### config.mk
export PLATFORM = ihp-sg13g2
export DESIGN_NAME = control_sequencer
export DESIGN_NICKNAME = d
export VERILOG_FILES = /design/src/rtl/minisrc_defs.sv /design/src/rtl/instr_class.sv /design/src/rtl/control_sequencer.sv
export SDC_FILE = /design/constraint.sdc
export NUM_CORES = 1
export LEC_CHECK = 0
export ABC_AREA = 0
export BUFFER_PORTS_ARGS = -buffer_cell sg13g2_buf_2
export CORE_MARGIN = 35
export CORE_UTILIZATION = 45
export DETAILED_ROUTE_END_ITERATION = 10
export PLACE_DENSITY = 0.87
export SLEW_MARGIN = 20
export SYNTH_ARGS = -nofsm -noshare
export SYNTH_HDL_FRONTEND = slang
export SYNTH_HIERARCHICAL = 1
export SYNTH_SLANG_ARGS = --single-unit
### constraint.sdc
create_clock -name clk -period 2.3 [get_ports clk]
set_input_delay 0.23 -clock clk [delete_from_list [all_inputs] [get_ports clk]]
set_output_delay 0.23 -clock clk [all_outputs]
set_load 0.05 [all_outputs]
### src/rtl/minisrc_defs.sv
// rtl/minisrc_defs.sv - shared opcode, ALU and state definitions for the Mini SRC control unit
//
// Purpose: constants and types shared by control_sequencer and instr_class.
// Ports: none (package).

package minisrc_defs;

  // Width of the opcode field IR[31:27] and of op_sel.
  localparam int OPW = 5;

  // Instruction opcodes.
  localparam logic [OPW-1:0] OP_LD   = 5'b00000;
  localparam logic [OPW-1:0] OP_LDI  = 5'b00001;
  localparam logic [OPW-1:0] OP_ST   = 5'b00010;
  localparam logic [OPW-1:0] OP_ADD  = 5'b00011;
  localparam logic [OPW-1:0] OP_SUB  = 5'b00100;
  localparam logic [OPW-1:0] OP_AND  = 5'b00101;
  localparam logic [OPW-1:0] OP_OR   = 5'b00110;
  localparam logic [OPW-1:0] OP_ADDI = 5'b01100;
  localparam logic [OPW-1:0] OP_ANDI = 5'b01101;
  localparam logic [OPW-1:0] OP_ORI  = 5'b01110;
  localparam logic [OPW-1:0] OP_NOP  = 5'b11010;
  localparam logic [OPW-1:0] OP_HALT = 5'b11011;

  // ALU operation codes driven on op_sel (they equal the ALU opcodes).
  localparam logic [OPW-1:0] ALU_NONE = 5'b00000;
  localparam logic [OPW-1:0] ALU_ADD  = 5'b00011;
  localparam logic [OPW-1:0] ALU_SUB  = 5'b00100;
  localparam logic [OPW-1:0] ALU_AND  = 5'b00101;
  localparam logic [OPW-1:0] ALU_OR   = 5'b00110;

  // Sequencer states: fetch T0-T2, execute T3-T7.
  typedef enum logic [3:0] {
    ST_RST  = 4'd0,
    ST_IDLE = 4'd1,
    ST_T0   = 4'd2,
    ST_T1   = 4'd3,
    ST_T2   = 4'd4,
    ST_T3   = 4'd5,
    ST_T4   = 4'd6,
    ST_T5   = 4'd7,
    ST_T6   = 4'd8,
    ST_T7   = 4'd9,
    ST_HALT = 4'd10
  } state_t;

endpackage

### src/rtl/instr_class.sv
// rtl/instr_class.sv - combinational opcode classifier
//
// Purpose: maps a 5-bit opcode onto instruction-class flags and the ALU
// operation that the execute steps use.
// Ports:
//   opcode     in  5  opcode field
//   is_mem_ld  out 1  ld/ldi/st: shares the base+offset address step
//   is_ld      out 1  ld
//   is_ldi     out 1  ldi
//   is_st      out 1  st
//   is_alu3    out 1  add/sub/and/or (register-register)
//   is_imm     out 1  addi/andi/ori
//   is_nop     out 1  nop or any unlisted opcode
//   is_halt    out 1  halt
//   alu_op     out 5  ALU operation for the T4 step

module instr_class
  import minisrc_defs::*;
(
  input  logic [OPW-1:0] opcode,
  output logic           is_mem_ld,
  output logic           is_ld,
  output logic           is_ldi,
  output logic           is_st,
  output logic           is_alu3,
  output logic           is_imm,
  output logic           is_nop,
  output logic           is_halt,
  output logic [OPW-1:0] alu_op
);

  always_comb begin
    is_ld   = 1'b0;
    is_ldi  = 1'b0;
    is_st   = 1'b0;
    is_alu3 = 1'b0;
    is_imm  = 1'b0;
    is_nop  = 1'b0;
    is_halt = 1'b0;
    alu_op  = ALU_NONE;
    case (opcode)
      OP_LD:   begin is_ld  = 1'b1; alu_op = ALU_ADD; end
      OP_LDI:  begin is_ldi = 1'b1; alu_op = ALU_ADD; end
      OP_ST:   begin is_st  = 1'b1; alu_op = ALU_ADD; end
      OP_ADD, OP_SUB, OP_AND, OP_OR: begin
        is_alu3 = 1'b1;
        alu_op  = opcode;
      end
      OP_ADDI: begin is_imm = 1'b1; alu_op = ALU_ADD; end
      OP_ANDI: begin is_imm = 1'b1; alu_op = ALU_AND; end
      OP_ORI:  begin is_imm = 1'b1; alu_op = ALU_OR;  end
      OP_HALT: is_halt = 1'b1;
      // nop and every unlisted opcode behave identically
      default: is_nop = 1'b1;
    endcase
    is_mem_ld = is_ld | is_ldi | is_st;
  end

endmodule

### src/rtl/control_sequencer.sv
// rtl/control_sequencer.sv - hardwired Mini SRC control unit (fetch T0-T2, execute T3-T7)
//
// Purpose: one FSM stepping the Mini SRC datapath through fetch and execute,
// driving every datapath control line as a Moore decode of the state register
// plus the latched opcode.
// Ports:
//   clk            in  1   system clock, rising edge
//   clr            in  1   synchronous active-high reset
//   ir             in  32  current IR contents
//   stop           in  1   park in IDLE at the next instruction boundary
//   R_out..In_out  out 1   bus drivers
//   Rin..PC_rd     out 1   bus loaders
//   Gra/Grb/Grc    out 1   register-field select
//   Read/Write     out 1   memory strobes
//   IncPC          out 1   PC increment
//   op_sel         out 5   ALU operation
//   run            out 1   high in T0-T7

module control_sequencer
  import minisrc_defs::*;
(
  input  logic           clk,
  input  logic           clr,
  input  logic [31:0]    ir,
  input  logic           stop,
  output logic           R_out,
  output logic           BAout,
  output logic           C_out,
  output logic           MDR_out,
  output logic           Zlo_out,
  output logic           PC_out,
  output logic           HI_out,
  output logic           LO_out,
  output logic           Zhi_out,
  output logic           MAR_out,
  output logic           In_out,
  output logic           Rin,
  output logic           MAR_rd,
  output logic           MDR_rd,
  output logic           IR_rd,
  output logic           Y_rd,
  output logic           Zlo_rd,
  output logic           PC_rd,
  output logic           Gra,
  output logic           Grb,
  output logic           Grc,
  output logic           Read,
  output logic           Write,
  output logic           IncPC,
  output logic [OPW-1:0] op_sel,
  output logic           run
);

  state_t         state_q, state_d;
  logic [OPW-1:0] opc_q, opc_d;
  logic [OPW-1:0] cur_opc;
  logic           is_mem_ld, is_ld, is_ldi, is_st, is_alu3, is_imm, is_nop, is_halt;
  logic [OPW-1:0] alu_op;
  state_t         boundary_state;

  // Only the opcode field of IR steers the sequencer.
  logic unused_ir;
  assign unused_ir = ^ir[31-OPW:0];

  // T3 has to act on the freshly loaded IR; later steps use the latched copy
  // so the datapath may change IR without disturbing the instruction.
  assign cur_opc = (state_q == ST_T3) ? ir[31 -: OPW] : opc_q;

  instr_class u_instr_class (
    .opcode    (cur_opc),
    .is_mem_ld (is_mem_ld),
    .is_ld     (is_ld),
    .is_ldi    (is_ldi),
    .is_st     (is_st),
    .is_alu3   (is_alu3),
    .is_imm    (is_imm),
    .is_nop    (is_nop),
    .is_halt   (is_halt),
    .alu_op    (alu_op)
  );

  // Where to go after the last step of an instruction.
  assign boundary_state = stop ? ST_IDLE : ST_T0;

  always_comb begin
    state_d = state_q;
    opc_d   = opc_q;
    case (state_q)
      ST_RST:  state_d = boundary_state;
      ST_IDLE: if (!stop) state_d = ST_T0;
      ST_T0:   state_d = ST_T1;
      ST_T1:   state_d = ST_T2;
      ST_T2:   state_d = ST_T3;
      ST_T3: begin
        opc_d = ir[31 -: OPW];
        if (is_halt)     state_d = ST_HALT;
        else if (is_nop) state_d = boundary_state;
        else             state_d = ST_T4;
      end
      ST_T4:   state_d = ST_T5;
      ST_T5:   state_d = (is_ld | is_st) ? ST_T6 : boundary_state;
      ST_T6:   state_d = ST_T7;
      ST_T7:   state_d = boundary_state;
      ST_HALT: state_d = ST_HALT;
      default: state_d = ST_RST;
    endcase
  end

  always_ff @(posedge clk) begin
    if (clr) begin
      state_q <= ST_RST;
      opc_q   <= '0;
    end else begin
      state_q <= state_d;
      opc_q   <= opc_d;
    end
  end

  // These bus drivers are never needed by the supported instruction set.
  assign HI_out  = 1'b0;
  assign LO_out  = 1'b0;
  assign Zhi_out = 1'b0;
  assign MAR_out = 1'b0;
  assign In_out  = 1'b0;

  assign run = (state_q >= ST_T0) && (state_q <= ST_T7);

  always_comb begin
    R_out   = 1'b0;
    BAout   = 1'b0;
    C_out   = 1'b0;
    MDR_out = 1'b0;
    Zlo_out = 1'b0;
    PC_out  = 1'b0;
    Rin     = 1'b0;
    MAR_rd  = 1'b0;
    MDR_rd  = 1'b0;
    IR_rd   = 1'b0;
    Y_rd    = 1'b0;
    Zlo_rd  = 1'b0;
    PC_rd   = 1'b0;
    Gra     = 1'b0;
    Grb     = 1'b0;
    Grc     = 1'b0;
    Read    = 1'b0;
    Write   = 1'b0;
    IncPC   = 1'b0;
    op_sel  = ALU_NONE;
    case (state_q)
      ST_T0: begin PC_out = 1'b1; MAR_rd = 1'b1; IncPC = 1'b1; Zlo_rd = 1'b1; end
      ST_T1: begin Zlo_out = 1'b1; PC_rd = 1'b1; Read = 1'b1; MDR_rd = 1'b1; end
      ST_T2: begin MDR_out = 1'b1; IR_rd = 1'b1; end
      ST_T3: begin
        if (is_mem_ld) begin
          Grb = 1'b1; BAout = 1'b1; Y_rd = 1'b1;
        end else if (is_alu3 | is_imm) begin
          Grb = 1'b1; R_out = 1'b1; Y_rd = 1'b1;
        end
      end
      ST_T4: begin
        if (is_mem_ld | is_imm) begin
          C_out = 1'b1; Zlo_rd = 1'b1; op_sel = alu_op;
        end else if (is_alu3) begin
          Grc = 1'b1; R_out = 1'b1; Zlo_rd = 1'b1; op_sel = alu_op;
        end
      end
      ST_T5: begin
        if (is_ld | is_st) begin
          Zlo_out = 1'b1; MAR_rd = 1'b1;
        end else if (is_ldi | is_alu3 | is_imm) begin
          Zlo_out = 1'b1; Gra = 1'b1; Rin = 1'b1;
        end
      end
      ST_T6: begin
        if (is_ld) begin
          Read = 1'b1; MDR_rd = 1'b1;
        end else if (is_st) begin
          Gra = 1'b1; R_out = 1'b1; MDR_rd = 1'b1;
        end
      end
      ST_T7: begin
        if (is_ld) begin
          MDR_out = 1'b1; Gra = 1'b1; Rin = 1'b1;
        end else if (is_st) begin
          Write = 1'b1;
        end
      end
      default: ;
    endcase
  end

endmodule

### ihp-sg13g2_excerpts/config.mk
# From ihp-sg13g2/config.mk (excerpt)
# A value set with ?= is a default, which the design's own settings replace.
export DONT_USE_CELLS += \
sg13g2_lgcp_1 \
sg13g2_sighold \
sg13g2_slgcp_1 \
sg13g2_dfrbp_2
export MIN_ROUTING_LAYER    ?= Metal2
export MAX_ROUTING_LAYER    ?= Metal5
### ihp-sg13g2_excerpts/tech.lef
# From ihp-sg13g2/lef/sg13g2_tech.lef (excerpt)
LAYER Metal2
  TYPE ROUTING ;
  DIRECTION VERTICAL ;
  PITCH 0.48 ;
  WIDTH 0.20 ;
END Metal2
LAYER Metal3
  TYPE ROUTING ;
  DIRECTION HORIZONTAL ;
  PITCH 0.42 ;
  WIDTH 0.20 ;
END Metal3
LAYER Metal4
  TYPE ROUTING ;
  DIRECTION VERTICAL ;
  PITCH 0.48 ;
  WIDTH 0.20 ;
END Metal4
LAYER Metal5
  TYPE ROUTING ;
  DIRECTION HORIZONTAL ;
  PITCH 0.42 ;
  WIDTH 0.20 ;
END Metal5
# From ihp-sg13g2/lef/sg13g2_stdcell.lef (excerpt)
SITE CoreSite
  CLASS CORE ;
  SIZE 0.48 BY 3.78 ;
END CoreSite
### ihp-sg13g2_excerpts/setRC.tcl
# From ihp-sg13g2/setRC.tcl (excerpt)
# Resistance in kohm and capacitance in pF, per um of wire. Final timing uses extracted values instead.
set_layer_rc -layer Metal2 -resistance 2.53519E-03 -capacitance 1.69121E-04
set_layer_rc -layer Metal3 -resistance 1.54329E-03 -capacitance 1.82832E-04
set_layer_rc -layer Metal4 -resistance 6.31424E-04 -capacitance 1.66454E-04
set_layer_rc -layer Metal5 -resistance 6.84051E-04 -capacitance 8.57431E-05
set_wire_rc -signal -resistance 2.07259E-03 -capacitance 1.73072E-04
set_wire_rc -clock -resistance 2.48603E-03 -capacitance 1.44812E-04
### ihp-sg13g2_excerpts/cells.lib
/* Excerpt of the cell library that the flow read, with its values unchanged. Cells: for some kinds
   of gate, the type with the most instances after synthesis of the first run. It also covers part
   of the worst setup path after layout of the first run. Some of that path's arcs have their delay
   table, with only the index points near the path's slews and loads. Where several tables fit an
   arc's edges, the slowest sets its delay; tables that set no delay on this path are left out. The
   other tables are samples, cut to their first index points. Other cells, attributes and tables are
   omitted. */
/* ihp-sg13g2/lib/sg13g2_stdcell_typ_1p20V_25C.lib */
library (sg13g2_stdcell_typ_1p20V_25C) {
  delay_model : table_lookup;
  capacitive_load_unit (1,pf);
  leakage_power_unit : "1pW";
  time_unit : "1ns";
  voltage_unit : "1V";
  nom_temperature : 25;
  nom_voltage : 1.2;
  operating_conditions (sg13g2_stdcell_typ_1p20V_25C) {
    process : 1;
    temperature : 25;
    voltage : 1.2;
  }
  power_lut_template (POWER_7x7ds1) {
    variable_1 : input_transition_time;
    variable_2 : total_output_net_capacitance;
  }
  lu_table_template (TIMING_DELAY_7x7ds1) {
    variable_1 : input_net_transition;
    variable_2 : total_output_net_capacitance;
  }
  power_lut_template (passive_POWER_7x1ds1) {
    variable_1 : input_transition_time;
  }
  cell (sg13g2_a21o_1) {
    area : 12.7008;
    pin (X) {
      direction : "output";
      function : "((A1*A2)+B1)";
      timing () {
        related_pin : "A2";
        timing_sense : positive_unate;
        timing_type : combinational;
        when : "!B1";
        cell_rise (TIMING_DELAY_7x7ds1) {
          index_1 ("0.0186, 0.0966, 0.174");
          index_2 ("0.001, 0.0234");
          values ( \
            "0.0846909, 0.155278", \
            "0.117911, 0.188922", \
            "0.142171, 0.214277" \
          );
        }
      }
    }
    pin (A1) {
      direction : "input";
      capacitance : 0.00271758;
    }
    pin (A2) {
      direction : "input";
      capacitance : 0.00280734;
    }
    pin (B1) {
      direction : "input";
      capacitance : 0.00263163;
    }
  }
  cell (sg13g2_and2_1) {
    area : 9.072;
    cell_leakage_power : 137.61;
    pin (X) {
      direction : "output";
      function : "(A*B)";
      internal_power () {
        related_pin : "B";
        rise_power (POWER_7x7ds1) {
          index_1 ("0.0186, 0.0966, 0.174");
          index_2 ("0.001, 0.0234");
          values ( \
            "0.00794628, 0.00835555", \
            "0.00769558, 0.00806195", \
            "0.00764991, 0.00795531" \
          );
        }
      }
    }
    pin (A) {
      direction : "input";
      capacitance : 0.00254256;
    }
    pin (B) {
      direction : "input";
      capacitance : 0.00253612;
    }
  }
  cell (sg13g2_buf_1) {
    area : 7.2576;
    cell_leakage_power : 110.317;
    pin (X) {
      direction : "output";
      function : "A";
    }
    pin (A) {
      direction : "input";
      capacitance : 0.00226339;
    }
  }
  cell (sg13g2_buf_2) {
    area : 9.072;
    pin (X) {
      direction : "output";
      function : "A";
      timing () {
        related_pin : "A";
        timing_sense : positive_unate;
        timing_type : combinational;
        cell_rise (TIMING_DELAY_7x7ds1) {
          index_1 ("0.0186, 0.0966, 0.174");
          index_2 ("0.0468, 0.078");
          values ( \
            "0.126202, 0.169967", \
            "0.164723, 0.20844", \
            "0.190429, 0.234213" \
          );
        }
      }
    }
    pin (A) {
      direction : "input";
      capacitance : 0.00261926;
    }
  }
  cell (sg13g2_dfrbpq_1) {
    area : 48.9888;
    cell_leakage_power : 510.516;
    pin (Q) {
      direction : "output";
      function : "IQ";
      timing () {
        related_pin : "CLK";
        timing_sense : non_unate;
        timing_type : rising_edge;
        cell_fall (TIMING_DELAY_7x7ds1) {
          index_1 ("0.0186, 0.0966");
          index_2 ("0.001, 0.0234, 0.039");
          values ( \
            "0.154285, 0.209118, 0.243731", \
            "0.191894, 0.246853, 0.281603" \
          );
        }
      }
    }
    pin (CLK) {
      direction : "input";
      capacitance : 0.00276968;
      internal_power () {
        rise_power (passive_POWER_7x1ds1) {
          index_1 ("0.0186, 0.0966, 0.174");
          values ( \
            "0.0110468, 0.0106605, 0.0106869" \
          );
        }
      }
    }
    pin (D) {
      direction : "input";
      capacitance : 0.00141962;
    }
    pin (RESET_B) {
      direction : "input";
      capacitance : 0.00508666;
    }
    ff (IQ,IQN) {
      clear : "RESET_B'";
      clocked_on : "CLK";
      next_state : "D";
    }
  }
  cell (sg13g2_mux2_2) {
    area : 19.9584;
    pin (X) {
      direction : "output";
      function : "(!S*A0)+(S*A1)";
      timing () {
        related_pin : "S";
        timing_sense : negative_unate;
        timing_type : combinational;
        when : "(A0 * !A1)";
        cell_fall (TIMING_DELAY_7x7ds1) {
          index_1 ("0.0966, 0.174, 0.3294, 0.6408");
          index_2 ("0.001, 0.0468, 0.078");
          values ( \
            "0.193317, 0.272163, 0.310003", \
            "0.214624, 0.293276, 0.331283", \
            "0.245266, 0.323874, 0.36169", \
            "0.28999, 0.36845, 0.406695" \
          );
        }
      }
    }
    pin (A0) {
      direction : "input";
      capacitance : 0.00277208;
    }
    pin (A1) {
      direction : "input";
      capacitance : 0.00287527;
    }
    pin (S) {
      direction : "input";
      capacitance : 0.00504218;
    }
  }
  cell (sg13g2_nand2b_2) {
    area : 14.5152;
    pin (Y) {
      direction : "output";
      function : "!(!A_N*B)";
      timing () {
        related_pin : "A_N";
        timing_sense : positive_unate;
        timing_type : combinational;
        cell_fall (TIMING_DELAY_7x7ds1) {
          index_1 ("0.0186, 0.0966, 0.174");
          index_2 ("0.001, 0.0468");
          values ( \
            "0.0842136, 0.188233", \
            "0.122387, 0.226631", \
            "0.148539, 0.254066" \
          );
        }
      }
    }
    pin (A_N) {
      direction : "input";
      capacitance : 0.00219968;
    }
    pin (B) {
      direction : "input";
      capacitance : 0.00561566;
    }
  }
  cell (sg13g2_nand3_1) {
    area : 9.072;
    cell_leakage_power : 87.1848;
    pin (Y) {
      direction : "output";
      function : "!(A*B*C)";
    }
    pin (A) {
      direction : "input";
      capacitance : 0.00287977;
    }
    pin (B) {
      direction : "input";
      capacitance : 0.00300949;
    }
    pin (C) {
      direction : "input";
      capacitance : 0.00297917;
    }
  }
  cell (sg13g2_nor2_1) {
    area : 7.2576;
    cell_leakage_power : 82.9235;
    pin (Y) {
      direction : "output";
      function : "!(A+B)";
    }
    pin (A) {
      direction : "input";
      capacitance : 0.00304068;
    }
    pin (B) {
      direction : "input";
      capacitance : 0.00291906;
    }
  }
  cell (sg13g2_nor2_2) {
    area : 10.8864;
    pin (Y) {
      direction : "output";
      function : "!(A+B)";
      timing () {
        related_pin : "B";
        timing_sense : negative_unate;
        timing_type : combinational;
        cell_rise (TIMING_DELAY_7x7ds1) {
          index_1 ("0.0966, 0.174, 0.3294");
          index_2 ("0.039, 0.0648");
          values ( \
            "0.179925, 0.255235", \
            "0.212425, 0.289809", \
            "0.266687, 0.354271" \
          );
        }
      }
    }
    pin (A) {
      direction : "input";
      capacitance : 0.00580332;
    }
    pin (B) {
      direction : "input";
      capacitance : 0.00560432;
    }
  }
  cell (sg13g2_or3_2) {
    area : 14.5152;
    pin (X) {
      direction : "output";
      function : "(A+B+C)";
      timing () {
        related_pin : "A";
        timing_sense : positive_unate;
        timing_type : combinational;
        cell_fall (TIMING_DELAY_7x7ds1) {
          index_1 ("0.0186, 0.0966, 0.174");
          index_2 ("0.001, 0.0468");
          values ( \
            "0.167108, 0.257825", \
            "0.194383, 0.285691", \
            "0.214708, 0.30635" \
          );
        }
      }
    }
    pin (A) {
      direction : "input";
      capacitance : 0.00258569;
    }
    pin (B) {
      direction : "input";
      capacitance : 0.00252154;
    }
    pin (C) {
      direction : "input";
      capacitance : 0.00239671;
    }
  }
}
After elaboration in Yosys (flattened, before gate mapping)
Cells that the tools add are included.
{"block": "totals", "regBits": 9, "output_inout_bits": 30, "wordCells": 90, "n_memories": 0, "mem_bits_ro": 0, "latch_bits": 0, "inputBits": 35, "ram_bits": 0}
{"block": "op_classes", "mul": 0, "magnitude_cmp": 2, "bitwise_logic": 7, "div_mod_pow": 0, "n_mux": 50, "shifts": 0, "eq_ne": 21, "reduce_logical": 8, "add_sub_neg": 0}
{"cell": "$pmux W4 S10", "n": 1}
{"cell": "$mux W1", "n": 30}
{"cell": "$mux W5", "n": 4}
{"cell": "$pmux W5 S4", "n": 1}
{"cell": "$eq A4 B3 Y1 const B", "n": 4}
{"cell": "$eq A5 B3 Y1 const B", "n": 3}
{"cell": "$eq A5 B4 Y1 const B", "n": 3}
{"cell": "$pmux W1 S2", "n": 7}
{"cell": "$eq A4 B4 Y1 const B", "n": 3}
{"cell": "$mux W4", "n": 3}
{"cell": "$reduce_or A11 Y1", "n": 1}
{"cell": "$eq A5 B2 Y1 const B", "n": 2}
{"cell": "$eq A4 B2 Y1 const B", "n": 2}
{"cell": "$reduce_or A4 Y1", "n": 2}
{"cell": "$or A1 B1 Y1", "n": 7}
{"cell": "$pmux W1 S3", "n": 2}
{"cell": "$eq A5 B1 Y1 const B", "n": 1}
{"cell": "$eq A5 B5 Y1 const B", "n": 1}
{"cell": "$logic_not A5 Y1", "n": 1}
{"cell": "$eq A4 B1 Y1 const B", "n": 1}
{"cell": "$ge A4 B2 Y1 const B", "n": 1}
{"cell": "$le A4 B4 Y1 const B", "n": 1}
{"cell": "$logic_not A4 Y1", "n": 1}
{"cell": "$mux W3", "n": 1}
{"cell": "5 further kinds", "n": 5}

Logic depth before layout (Yosys ltp)
Gate-level depths: netlist of the first run.
{"block": "depth", "word_depth": 10, "depth_mapped": 11, "ltp_nobuf": 10}

Hierarchy
Netlist of the first run, hierarchy kept.
{"mod": "control_sequencer", "cells_per_inst": 125, "instances": 1, "seq_area_each_um2": 440.9, "area_per_inst_um2": 1551.2}
{"mod": "instr_class", "cells_per_inst": 28, "instances": 1, "seq_area_each_um2": 0.0, "area_per_inst_um2": 261.3}

Least setup slack after synthesis of the first run
OpenSTA, ideal clock, no wires.
{"block": "synth_timing", "path_kind": "register to output", "from": "register state_q[3]", "to": "output Y_rd", "required_time_ps": 2070, "stages_incl_launch_ff": 10, "path_slack_ps": 72, "n_path_buf": 1, "arrival_time_ps": 1998, "cell_sequence": "dfrbpq_1 > nand2b_2 > nor2_2 > mux2_2 > and2_1 > xnor2_1 > nor3_1 > nor3_1 > nor3_1 > buf_1"}
{"block": "synth_between", "elab_chain_cells": 9, "elab_cells_between_ends": 25, "classes_between": "eq/ne: 10; mux: 9; bitwise: 3; reduce/logical: 3"}
{"element": "from (decl)", "line_no": "control_sequencer.sv:54", "text": "state_t state_q, state_d;"}
{"element": "from (signal assigned)", "line_no": "control_sequencer.sv:114", "text": "state_q <= state_d;"}
{"element": "$eq A4 B3 Y1 (*)", "line_no": "control_sequencer.sv:67", "text": "assign cur_opc = (state_q == ST_T3) ? ir[31 -: OPW] : opc_q;"}
{"element": "$mux W5 (*)"}
{"element": "named net cur_opc[0]", "line_no": "control_sequencer.sv:56", "text": "logic [OPW-1:0] cur_opc;"}
{"element": "$eq A5 B2 Y1 / $eq A5 B3 Y1 (equally long branches)", "line_no": "instr_class.sv:41", "text": "case (opcode)"}
{"element": "$reduce_or A4 Y1 (*)"}
{"element": "$mux W1 (*)", "line_no": "instr_class.sv:41"}
{"element": "named net is_alu3", "line_no": "control_sequencer.sv:57", "text": "logic is_mem_ld, is_ld, is_ldi, is_st, is_alu3, is_imm, is_nop, is_halt;"}
{"element": "$or A1 B1 Y1 (*)", "line_no": "control_sequencer.sv:156", "text": "end else if (is_alu3 | is_imm) begin"}
{"element": "$mux W1 (*) (3 in series)"}
{"element": "to (decl)", "line_no": "control_sequencer.sv:41", "text": "output logic Y_rd,"}
The timed path passes the listed nets; every way through them passes the cells marked *.

Worst setup path in the final report of the first run
{"block": "layout_timing", "from": "register state_q[1]", "to": "output Zlo_out"}
{"block": "layout_between", "elab_cells_between_ends": 27, "classes_between": "eq/ne: 12; mux: 9; bitwise: 3; reduce/logical: 3"}
{"element": "$eq A4 B3 Y1", "line_no": "control_sequencer.sv:67"}
{"element": "$mux W5"}
{"element": "named net cur_opc[2]", "line_no": "control_sequencer.sv:56"}
{"element": "$logic_not A5 Y1", "line_no": "instr_class.sv:41"}
{"element": "$mux W1", "line_no": "instr_class.sv:41"}
{"element": "named net is_ld", "line_no": "control_sequencer.sv:57"}
{"element": "$or A1 B1 Y1", "line_no": "control_sequencer.sv:168", "text": "if (is_ld | is_st) begin"}
{"element": "$mux W1", "line_no": "control_sequencer.sv:168"}
{"element": "$pmux W1 S2", "line_no": "control_sequencer.sv:149", "text": "case (state_q)"}
{"element": "to (decl)", "line_no": "control_sequencer.sv:30", "text": "output logic Zlo_out,"}
The timed path passes the listed nets, and every way through them passes these cells.

The excerpt's cells in the synthesized netlist of the first run
{"cell_type": "and2_1", "n": 17, "area_um2": 154.2}
{"cell_type": "nor2_1", "n": 16, "area_um2": 116.1}
{"cell_type": "buf_1", "n": 11, "area_um2": 79.8}
{"cell_type": "nand3_1", "n": 10, "area_um2": 90.7}
{"cell_type": "dfrbpq_1", "n": 9, "area_um2": 440.9}
{"cell_type": "mux2_2", "n": 5, "area_um2": 99.8}
{"cell_type": "nand2b_2", "n": 2, "area_um2": 29.0}
{"cell_type": "a21o_1", "n": 2, "area_um2": 25.4}
{"cell_type": "nor2_2", "n": 2, "area_um2": 21.8}
{"cell_type": "or3_2", "n": 1, "area_um2": 14.5}
{"cell_type": "other types (20)", "n": 78, "area_um2": 740.2}
{"cell_type": "all cells", "n": 153, "area_um2": 1812.5}

Cell delays on the worst setup path of the routed design of the first run
With extracted wires. A load is pins plus wire; the timer also models wire resistance, so a delay can differ from the table's value at that load.
{"block": "layout_path_start", "path_kind": "register to output", "launch_clk_at_ns": 0.1628}
{"cell_type": "dfrbpq_1", "arc": "CLK -> Q", "edges": "rise -> fall", "wire_delay_in_ns": 0.0000, "input_transition_ns": 0.0617, "load_cap_pF": 0.0193, "cell_delay_ns": 0.2198}
{"cell_type": "nand2b_2", "arc": "A_N -> Y", "edges": "fall -> fall", "wire_delay_in_ns": 0.0003, "input_transition_ns": 0.0670, "load_cap_pF": 0.0320, "cell_delay_ns": 0.1780}
{"cell_type": "nor2_2", "arc": "B -> Y", "edges": "fall -> rise", "wire_delay_in_ns": 0.0006, "input_transition_ns": 0.1082, "load_cap_pF": 0.0393, "cell_delay_ns": 0.1853}
{"cell_type": "mux2_2", "arc": "S -> X", "edges": "rise -> fall", "wire_delay_in_ns": 0.0005, "input_transition_ns": 0.1787, "load_cap_pF": 0.0308, "cell_delay_ns": 0.2666}
{"cell_type": "or3_2", "arc": "A -> X", "edges": "fall -> fall", "wire_delay_in_ns": 0.0003, "input_transition_ns": 0.0797, "load_cap_pF": 0.0196, "cell_delay_ns": 0.2254}
{"cell_type": "nor3_1", "arc": "C -> Y", "edges": "fall -> rise", "wire_delay_in_ns": 0.0001, "input_transition_ns": 0.0651, "load_cap_pF": 0.0069, "cell_delay_ns": 0.1238}
{"cell_type": "buf_1", "arc": "A -> X", "edges": "rise -> rise", "wire_delay_in_ns": 0.0001, "input_transition_ns": 0.1258, "load_cap_pF": 0.0300, "cell_delay_ns": 0.1755}
{"cell_type": "nor2_1", "arc": "A -> Y", "edges": "rise -> fall", "wire_delay_in_ns": 0.0002, "input_transition_ns": 0.1282, "load_cap_pF": 0.0085, "cell_delay_ns": 0.0844}
{"cell_type": "nand2_1", "arc": "B -> Y", "edges": "fall -> rise", "wire_delay_in_ns": 0.0000, "input_transition_ns": 0.0598, "load_cap_pF": 0.0063, "cell_delay_ns": 0.0572}
{"cell_type": "a21o_1", "arc": "A2 -> X", "edges": "rise -> rise", "wire_delay_in_ns": 0.0001, "input_transition_ns": 0.0450, "load_cap_pF": 0.0040, "cell_delay_ns": 0.1054}
{"cell_type": "buf_2", "arc": "A -> X", "edges": "rise -> rise", "wire_delay_in_ns": 0.0000, "input_transition_ns": 0.0345, "load_cap_pF": 0.0574, "cell_delay_ns": 0.1479}
{"block": "layout_capture", "arrival_time_ns": 1.9357, "required_time_ns": 2.0700, "path_slack_ns": 0.1343}

==> impl_results.md, run 1 <==
- Outcome: finished, final reports clean
- Die Span X: between 100 and 150 um
- Top FF cell, synth: dfrbpq_1
- Largest cells by area after synthesis: dfrbpq_1 24%, and2_1 8.5%, nor3_1 6.5%
- Vias: ~1,100
- N_diodes: 0
- TritonRoute pass-1 iters: 4
- Sequential area share after synthesis: between 20% and 30%
- Hold slack: roughly 0.30 ns
- Crit-path cells: nand2b_2, nor2_2, mux2_2, or3_2, nor3_1, buf_1, nor2_1, nand2_1, a21o_1, buf_2
- TNS Setup: 0 ns
- I/O pin total: 65
- CP Buf/Inv Count: 2
- Critical path peak fanout: 7
- Iter 0 DRT Violations: 49
- Reg2reg start: state_q[1]
- Worst clock skew: 0.00341 ns
- Reg2Reg Capture Point: state_q[3]
- Row count: 16
- RSZ-0062 raised after global routing: false
- Final slew viol count: 0
- Syn Inst Count: 153
- DIE HEIGHT: approximately 130 um
- Total design power: approximately 750 uW
- Fin cells: between 150 and 200
- Top Metal Used: Metal4
- Clk root buf: buf_2
- R2R Setup Slk: roughly 0.48 ns
- Remaining antenna violation count after routing: 0
- Design Area, Final: about 2200 um^2
- Hold_buf cts: 0
- Max-fanout violation count: 0
- Synthesized area per cell: 11.8 um^2
- Initial antenna violation count: 0
- Cell Area, Placed: ~2100 um^2
- Largest net degree at the start of global routing: 9
- GRT Resource Usage Total: under 10%
- First-pass GRT wire length: between 6000 and 7000 um
- Die area: approximately 18,000 um^2
- CP max stage delay: about 0.27 ns
- Worst-Skew Late Latency: roughly 0.16 ns
- Clk slew on worst S/H paths: ~0.060 ns
- Post-CTS setup buffer count: 0
- CTS sink count: 9
- Top-count cell post-synth: and2_1
- Slowest cell on crit path: mux2_2
- Hold path startpoint: clr
- Crit-path leading delay family: simple AND/OR/NAND/NOR gates
- Hold path cells: 4
- Setup CP Type: reg -> out
- Pwr per Cell Area: 347 nW/um^2
- Setup violations, final: 0
- WHS Endpoint: state_q[0]
- Vias in the first global route: 1,040
- Nets: 230
- Max-Cap Viols: 0
- Maximum vdd drop: ~1300 uV
- Drt total wl: 4420 um
- Via density per instance: 5.44
- Wirelength per Cell: between 20 and 25 um
- Share of post-route cells with drive strength above 1: around a quarter
- #FFs+latches synth: 9
- Seq. cell area: 441 um^2
- Final Hold Fails: 0
- Crit end category: primary output
- Worst-Margin Slew: ~0.23 ns
- Num CTS Buffers: 3
- Metal3 WL: around 2000 um
- P&R area growth vs syn: 19.5%
- Slew HR: 90.9%
- CTS Buffer Depth: 2
- CP Launch Type: register
- H-tree Lvls: 1
- PostCTS Resize Cnt: 0
- Warnings from Yosys: 4
- Fin crit share: roughly 94%
- N_taps: 0
- Fillers: roughly 240
- Unique masters post-synth: 30
- Count of input and output buffers: 30
- Synth area leader: dfrbpq_1
- Min Clock Period, post-route: ~2.2 ns
- Synth top cells by count: 17 x and2_1, 16 x nor2_1, 13 x nor3_1
- Req. time, crit path: 2.07 ns
- Synth Cell Area: between 1500 and 2000 um^2
- Synth top area share: about 24%
- Static leakage: about 0.11 uW
- Placed Cells: 190
- Placed wire-length estimate: ~3800 um
- FMAX: roughly 0.46 GHz
- Starting density of the core: 47.3%
- CTS tree: built
- Global placement routability congestion: roughly 0.53
- Metal2 Routed Length: 2340 um
- Area of the multi-input gates: 1200 um^2
- GRT Residual Overflow: 0
- Worst EP arrival: between 1.5 and 2 ns
- Worst r2r path cells: 10
- DRC Markers: 0
- Hold crit path type: in -> reg
- Core box area: approximately 3800 um^2
- Metal4 wire len: between 100 and 150 um
-- power breakdown --
group | switching, uW | internal, uW
logic | 296 | 140
registers | 9.52 | 241
clock network | 37.4 | 27.3
total | 343 | 408
-- registers in the layout, summed over array words and instances (netlist names) --
signal,cells
state_q,4
opc_q,5
-- cell families after synthesis --
logic type,share of synthesized area (%)
AND/OR/NAND/NOR,45.9
buffers and inverters,9.81
AO/OA/AOI/OAI,10.6
flip-flops,24.3
multiplexers,6.51
other,1.20
XOR/XNOR,1.60
-- cells in the final DEF, fill, tap and decap left out, types with 3 or more instances in the layout --
| cell type | instances |
|---|---|
| a21oi_1 | 7 |
| tielo | 7 |
| nand2_1 | 8 |
| buf_1 | 7 |
| o21ai_1 | 9 |
| inv_1 | 9 |
| and3_1 | 3 |
| tiehi | 9 |
| nand2b_1 | 3 |
| mux2_2 | 5 |
| nor3_1 | 11 |
| nor2b_1 | 8 |
| nand3_1 | 10 |
| buf_2 | 32 |
| and2_1 | 17 |
| or2_1 | 3 |
| dfrbpq_1 | 9 |
| nor3_2 | 3 |
| nor2_1 | 16 |
-- worst max-delay path by stage --
stage,startpoint,endpoint,cells past startpoint
after global placement,state_q[1],Gra,11
after floorplan,state_q[3],Y_rd,9
after detailed placement,state_q[1],Gra,11
final,state_q[1],Zlo_out,10
after CTS,state_q[1],Gra,11
after global routing,state_q[1],Gra,11
-- layout make-up --
| type | count | area share (%) |
|---|---|---|
| multi-input combinational | 119 | 55.3 |
| timing repair buffer | 37 | 15.2 |
| clock inverter | 1 | 0.251 |
| sequential | 9 | 20.4 |
| inverter | 9 | 2.35 |
| tie | 16 | 5.36 |
| clock buffer | 3 | 1.26 |
-- worst min-delay path, cell delays in order --
cell and delay (ns):
buf_2 0.06, nor2_1 0.04, nand3_1 0.04, nand3_1 0.05
-- per-layer routing --
layer	vias to the layer above	GRT usage (%)
Metal5	-	0
Metal3	22	4.91
Metal2	457	8.13
Metal4	0	0
Metal1	577	-
-- stage by stage --
step                setup WS [ns]  util, %
finish                      0.134     56.5
global route              0.00337     56.5
CTS                        0.0473     55.7
detailed placement          0.251     54.9
global placement            0.265     54.9
floorplan                  0.0718        -
Note: power is estimated with default switching activity, not from simulation.
==> inputs of run 2 (changes only) <==
- CTS_BUF_LIST: unset -> sg13g2_buf_4 sg13g2_buf_8 sg13g2_buf_16
==> impl_results.md, run 2 (synthesis gave the netlist of run 1 again) <==
- Outcome: finished, final reports clean
- Count of input and output buffers: 30 (unchanged)
- Clk network pwr share: 11.0% (+2.4 points)
- FMAX: 0.466 GHz (+0.86%)
- Wirelength per Cell: 22.7 um (-0.43%)
- Hold path startpoint: clr
- Die area: 17,800 um^2 (unchanged)
- Int Pwr: 431 uW (+5.7%)
- Largest regs: opc_q (5), state_q (4)
- Setup violations, final: 0 (unchanged)
- Worst-Skew Late Latency: 0.16 ns (about the same)
- Clk slew on worst S/H paths: 0.04 ns (-0.02 ns)
- I/O pin total: 65 (unchanged)
- CTS tree: built
- Remaining antenna violation count after routing: 0 (unchanged)
- N_taps: 0 (unchanged)
- Hold crit path type: in -> reg
- Slowest cell on crit path: mux2_2
- Max-Cap Viols: 0 (unchanged)
- H-tree Lvls: 1 (unchanged)
- Slew HR: 90.9% (unchanged)
- Final Hold Fails: 0 (unchanged)
- Reg2Reg Capture Point: state_q[3]
- Global placement routability congestion: 0.528 (unchanged)
- CP max stage delay: 0.27 ns (about the same)
- R2R Setup Slk: 0.50 ns (+0.02 ns)
- Net Sw Power: 342 uW (-0.11%)
- Starting density of the core: 47.3% (unchanged)
- Min Clock Period, post-route: 2.15 ns (-0.0185 ns)
- Fin cells: 194 (unchanged)
- Initial antenna violation count: 0 (unchanged)
- CTS sink count: 9 (unchanged)
- Nets: 230 (unchanged)
- Clk root buf: buf_4
- WHS Endpoint: state_q[0]
- Worst clock skew: 0.00289 ns (-0.000523 ns)
- TritonRoute pass-1 iters: 4 (unchanged)
- Req. time, crit path: 2.07 ns (about the same)
- GRT Resource Usage Total: 3.16% (-0.017 points)
- P&R area growth vs syn: 20.1%
- Hold path cells: 4 (unchanged)
- Setup CP Type: reg -> out
- DRC Markers: 0 (unchanged)
- DIE HEIGHT: 133 um (unchanged)
- Max-fanout violation count: 0 (unchanged)
- GRT Residual Overflow: 0 (unchanged)
- Biggest register: opc_q
- Post-CTS setup buffer count: 0 (unchanged)
- Reg2reg start: state_q[1]
- Hold_buf cts: 0 (unchanged)
- TNS Setup: 0 ns (unchanged)
- Static leakage: 0.110 uW (-0.81%)
- Drt total wl: 4400 um (-0.43%)
- Num CTS Buffers: 3 (unchanged)
- Largest register FFs: 5 (unchanged)
- Worst EP arrival: 1.92 ns (-0.02 ns)
- Largest net degree at the start of global routing: 9 (unchanged)
- Maximum vdd drop: 1400 uV (+7.2%)
- Final slew viol count: 0 (unchanged)
- Critical path peak fanout: 7 (unchanged)
- Core box area: 3830 um^2 (unchanged)
- Die Span X: 133 um (unchanged)
- Most frequent cells in the layout: 30 x buf_2, 17 x and2_1, 16 x nor2_1
- CP Launch Type: register
- Commonest non-fill, non-tap cell in the layout: buf_2
- Fin crit share: 93.4% (-0.80 points)
- Pwr per Cell Area: 355 nW/um^2 (+2.5%)
- Fillers: 241 (unchanged)
- N_diodes: 0 (unchanged)
- First-pass GRT wire length: 6400 um (-0.23%)
- Switching power share of the total: 44.3% (-1.4 points)
- Final core occ: 56.8% (+0.28 points)
- Via density per instance: 5.42 (-0.38%)
- Share of post-route cells with drive strength above 1: 24.7% (unchanged)
- Placed Cells: 190 (unchanged)
- Crit-path cells: nand2b_2, nor2_2, mux2_2, or3_2, nor3_1, buf_1, nor2_1, nand2_1, a21o_1, buf_2
- Power share of the combinational group: 56.4% (-1.6 points)
- Crit end category: primary output
- Vias: 1,052 (-0.38%)
- Placed wire-length estimate: 3840 um (unchanged)
- CTS Buffer Depth: 2 (unchanged)
- RSZ-0062 raised after global routing: false
- Vias in the first global route: 1,035 (-0.48%)
- Iter 0 DRT Violations: 33 (-33%)
- Row count: 16 (unchanged)
- Sequential share of power: 32.6% (-0.8 points)
- Worst-Margin Slew: 0.227 ns (+0.000000954 ns)
- Worst r2r path cells: 10 (unchanged)
run 2: cell count changes in the layout (fill, tap and decap cells not counted):
cell,delta
buf_2,-2
buf_4,+2
run 2: area by class of cell:
type	count	area [um^2]	share of cell area [%]
clock inverters	1	5.44	0.250
repair buffers	37	323	14.8
flip-flops and latches	9	441	20.2
clock buffers	3	43.5	2.00
inverters	9	50.8	2.33
multi-input cells	119	1200	55.0
tie cells	16	116	5.33
run 2: timing repair:
item | 4_1_cts | 5_1_grt
setup endpoints to repair | 0 | 4
endpoints found under the hold margin | 0 | 0
resized for setup | 0 | 3
run 2: worst max path at each step:
stage | cells past startpoint | slack (ns) | from | to
after floorplan | 9 | 0.07 | state_q[3] | Y_rd
after global placement | 11 | 0.27 | state_q[1] | Gra
after detailed placement | 11 | 0.25 | state_q[1] | Gra
after CTS | 11 | 0.06 | state_q[1] | Gra
after global routing | 11 | 0.009 | state_q[1] | Gra
final | 10 | 0.15 | state_q[1] | Zlo_out
run 2: stage by stage:
step                setup WS (ns)  total power [uW]  hold WS (ns)  area (um^2)
finish                      0.153               774         0.301         2180
global route              0.00946               817         0.314         2180
CTS                        0.0557               778         0.302         2150
detailed placement          0.251               691         0.439         2100
global placement            0.265               687         0.424         2100
floorplan                  0.0718               614         0.378         1910
run 2: metal layers:
metal / up-vias / global-route usage, % / wire, um
Metal5: - / 0 / 0
Metal4: 0 / 0 / 105
Metal3: 18 / 4.91 / 1940
Metal2: 458 / 8.05 / 2360
Metal1: 576 / - / -
run 2: power by group through the flow:
stage          logic (uW)  clock network [uW]  registers (uW)
2_1_floorplan         361                   0             254
3_3_place_gp          433                   0             254
3_5_place_dp          437                   0             255
4_1_cts               438                88.3             252
5_1_grt               471                92.5             254
6_report              437                85.4             252
run 2: critical path: cells and delay by family, from the launching register on:
kind | cells | cell delay, ns
AND/OR/NAND/NOR | 6 | 0.85
flip-flops | 1 | 0.21
multiplexers | 1 | 0.27
buffers and inverters | 2 | 0.32
AO/OA/AOI/OAI | 1 | 0.10
==> inputs of run 3 (changes only) <==
- CORE_UTILIZATION: 45 -> 35
- PLACE_DENSITY: 0.87 -> 0.72
==> impl_results.md, run 3 (synthesis gave the netlist of run 1 again) <==
- Hold crit path type: in -> reg
- Clk root buf: buf_4
- Hold_buf cts: 0 (unchanged)
- Vias in the first global route: 1,030 (-0.48%)
- Sequential share of power: 32.3% (-0.3 points)
- Most frequent cells in the layout: 30 x buf_2, 17 x and2_1, 16 x nor2_1
- Starting density of the core: 37.2% (-10 points)
- Max-Cap Viols: 0 (unchanged)
- Slew HR: 90.4% (-0.57 points)
- CTS sink count: 9 (unchanged)
- R2R Setup Slk: 0.48 ns (-0.02 ns)
- DIE HEIGHT: 142 um (+6.4%)
- Critical path's most frequent cell: buf_1
- Pwr per Cell Area: 352 nW/um^2 (-0.87%)
- Worst clock skew: 0.000499 ns (-0.00239 ns)
- Cell Area, Placed: 2140 um^2 (+1.7%)
- H-tree Lvls: 1 (unchanged)
- N_diodes: 0 (unchanged)
- Critical path peak fanout: 7 (unchanged)
- TritonRoute pass-1 iters: 4 (unchanged)
- Net Sw Power: 349 uW (+1.9%)
- Int Pwr: 436 uW (+1.0%)
- Hold path startpoint: clr
- GRT Resource Usage Total: 3.04% (-0.12 points)
- Hold slack: 0.299 ns (-0.00254 ns)
- CP max stage delay: 0.22 ns (-0.05 ns)
- Outcome: finished, final reports clean
- Initial antenna violation count: 0 (unchanged)
- CP Launch Type: register
- Biggest register: opc_q
- Final Hold Fails: 0 (unchanged)
- CTS tree: built
- Crit end category: primary output
- GRT Residual Overflow: 0 (unchanged)
- First-pass GRT wire length: 6700 um (+4.7%)
- Die Span X: 142 um (+6.4%)
- Row count: 18 (+2)
- N_taps: 0 (unchanged)
- Fin crit share: 93.3% (about the same)
- Worst r2r path cells: 11 (+1)
- Share of post-route cells with drive strength above 1: 23.9% (-0.86 points)
- FMAX: 0.466 GHz (about the same)
- CTS Buffer Depth: 2 (unchanged)
- Num CTS Buffers: 3 (unchanged)
- I/O pin total: 65 (unchanged)
- Reg2reg start: state_q[3]
- Max-fanout violation count: 0 (unchanged)
- Setup CP Type: reg -> out
- Worst-Margin Slew: 0.241 ns (+0.0142 ns)
- P&R area growth vs syn: 22.9%
- Power share of the combinational group: 56.8% (+0.4 points)
- Switching power share of the total: 44.5% (+0.22 points)
- Design Area, Final: 2230 um^2 (+2.3%)
- Hold path cells: 4 (unchanged)
- Slowest cell on crit path: dfrbpq_1
- Die area: 20,200 um^2 (+13%)
- Reg2Reg Capture Point: state_q[1]
- Global placement routability congestion: 0.524 (-0.74%)
- Clk network pwr share: 10.9% (about the same)
- Largest register FFs: 5 (unchanged)
- Vias: 1,037 (-1.4%)
- Setup violations, final: 0 (unchanged)
- Iter 0 DRT Violations: 50 (+52%)
- DRC Markers: 0 (unchanged)
- Via density per instance: 5.16 (-4.9%)
- Static leakage: 0.171 uW (+56%)
- Final core occ: 45.8% (-11 points)
- Req. time, crit path: 2.07 ns (about the same)
- Clk slew on worst S/H paths: 0.04 ns (about the same)
- Largest regs: opc_q (5), state_q (4)
- Crit-path cells: nand2b_2, nor2_2, buf_1, mux2_2, or3_2, nor3_1, buf_1, nor2_1, nand2_1, a21o_1, buf_2
- Core box area: 4870 um^2 (+27%)
- RSZ-0062 raised after global routing: false
- WHS Endpoint: state_q[0]
- Nets: 237 (+3.0%)
- Final slew viol count: 0 (unchanged)
- TNS Setup: 0 ns (unchanged)
- Commonest non-fill, non-tap cell in the layout: buf_2
- Worst EP arrival: 1.92 ns (about the same)
- Worst setup path startpoint: state_q[3]
- Remaining antenna violation count after routing: 0 (unchanged)
- Largest net degree at the start of global routing: 9 (unchanged)
- Wirelength per Cell: 23.3 um (+2.7%)
- Count of input and output buffers: 30 (unchanged)
- Placed wire-length estimate: 3980 um (+3.8%)
- Min Clock Period, post-route: 2.15 ns (-0.00210 ns)
- Fillers: 324 (+34%)
- Worst-Skew Late Latency: 0.17 ns (about the same)
- Total design power: 785 uW (+1.4%)
- Maximum vdd drop: 3460 uV (+150%)
- Drt total wl: 4690 um (+6.4%)
run 3: cell count changes in the layout (fill, tap and decap cells not counted):
cell   before  now
buf_1       7   14
run 3: worst max-delay path by stage:
stage / end / slack (ns) / depth (start not counted)
2_1_floorplan: Y_rd / 0.07 / 9
3_3_place_gp: Gra / 0.27 / 11
3_5_place_dp: Gra / 0.24 / 11
4_1_cts: Gra / 0.04 / 11
5_1_grt: MDR_out / 0.005 / 10
6_report: Zlo_out / 0.15 / 11
run 3: timing repair:
| action | 4_1_cts | 5_1_grt |
|---|---|---|
| gates resized for setup | 0 | 3 |
| hold endpoints to repair | 0 | 0 |
| endpoints found under the setup margin | 0 | 3 |
| setup buffers | 0 | 2 |
run 3: routing by layer:
metal   wire length, um  track usage [%]
Metal2             2560             6.98
Metal3             2070             5.33
Metal4               28                0
Metal5               24                0
run 3: final cells by class:
| cell class | count | area [um^2] | area share [%] |
|---|---|---|---|
| Multi-Input combinational cell | 119 | 1200 | 53.7 |
| Sequential cell | 9 | 441 | 19.8 |
| Timing Repair Buffer | 44 | 374 | 16.8 |
| Tie cell | 16 | 116 | 5.21 |
| Inverter | 9 | 50.8 | 2.28 |
| Clock buffer | 3 | 43.5 | 1.95 |
| Clock inverter | 1 | 5.44 | 0.244 |
run 3: power by group through the flow:
stage                     registers (uW)  logic, uW  clock network (uW)
after global placement               255        442                   0
final                                254        446                85.8
after CTS                            254        446                88.4
after global routing                 256        482                95.0
after floorplan                      254        361                   0
after detailed placement             256        445                   0
run 3: metrics by stage:
stage / worst slack, ns / std cells
floorplan: 0.0718 / 166
global route: 0.00475 / 201
global placement: 0.270 / 195
finish: 0.155 / 201
CTS: 0.0439 / 199
detailed placement: 0.235 / 195
run 3: worst max-delay path, delay by kind of cell, from the launching register on:
kind	cells	cell delay (ns)
flip-flops	1	0.22
multiplexers	1	0.22
AO/OA/AOI/OAI	1	0.10
buffers and inverters	3	0.45
AND/OR/NAND/NOR	6	0.75
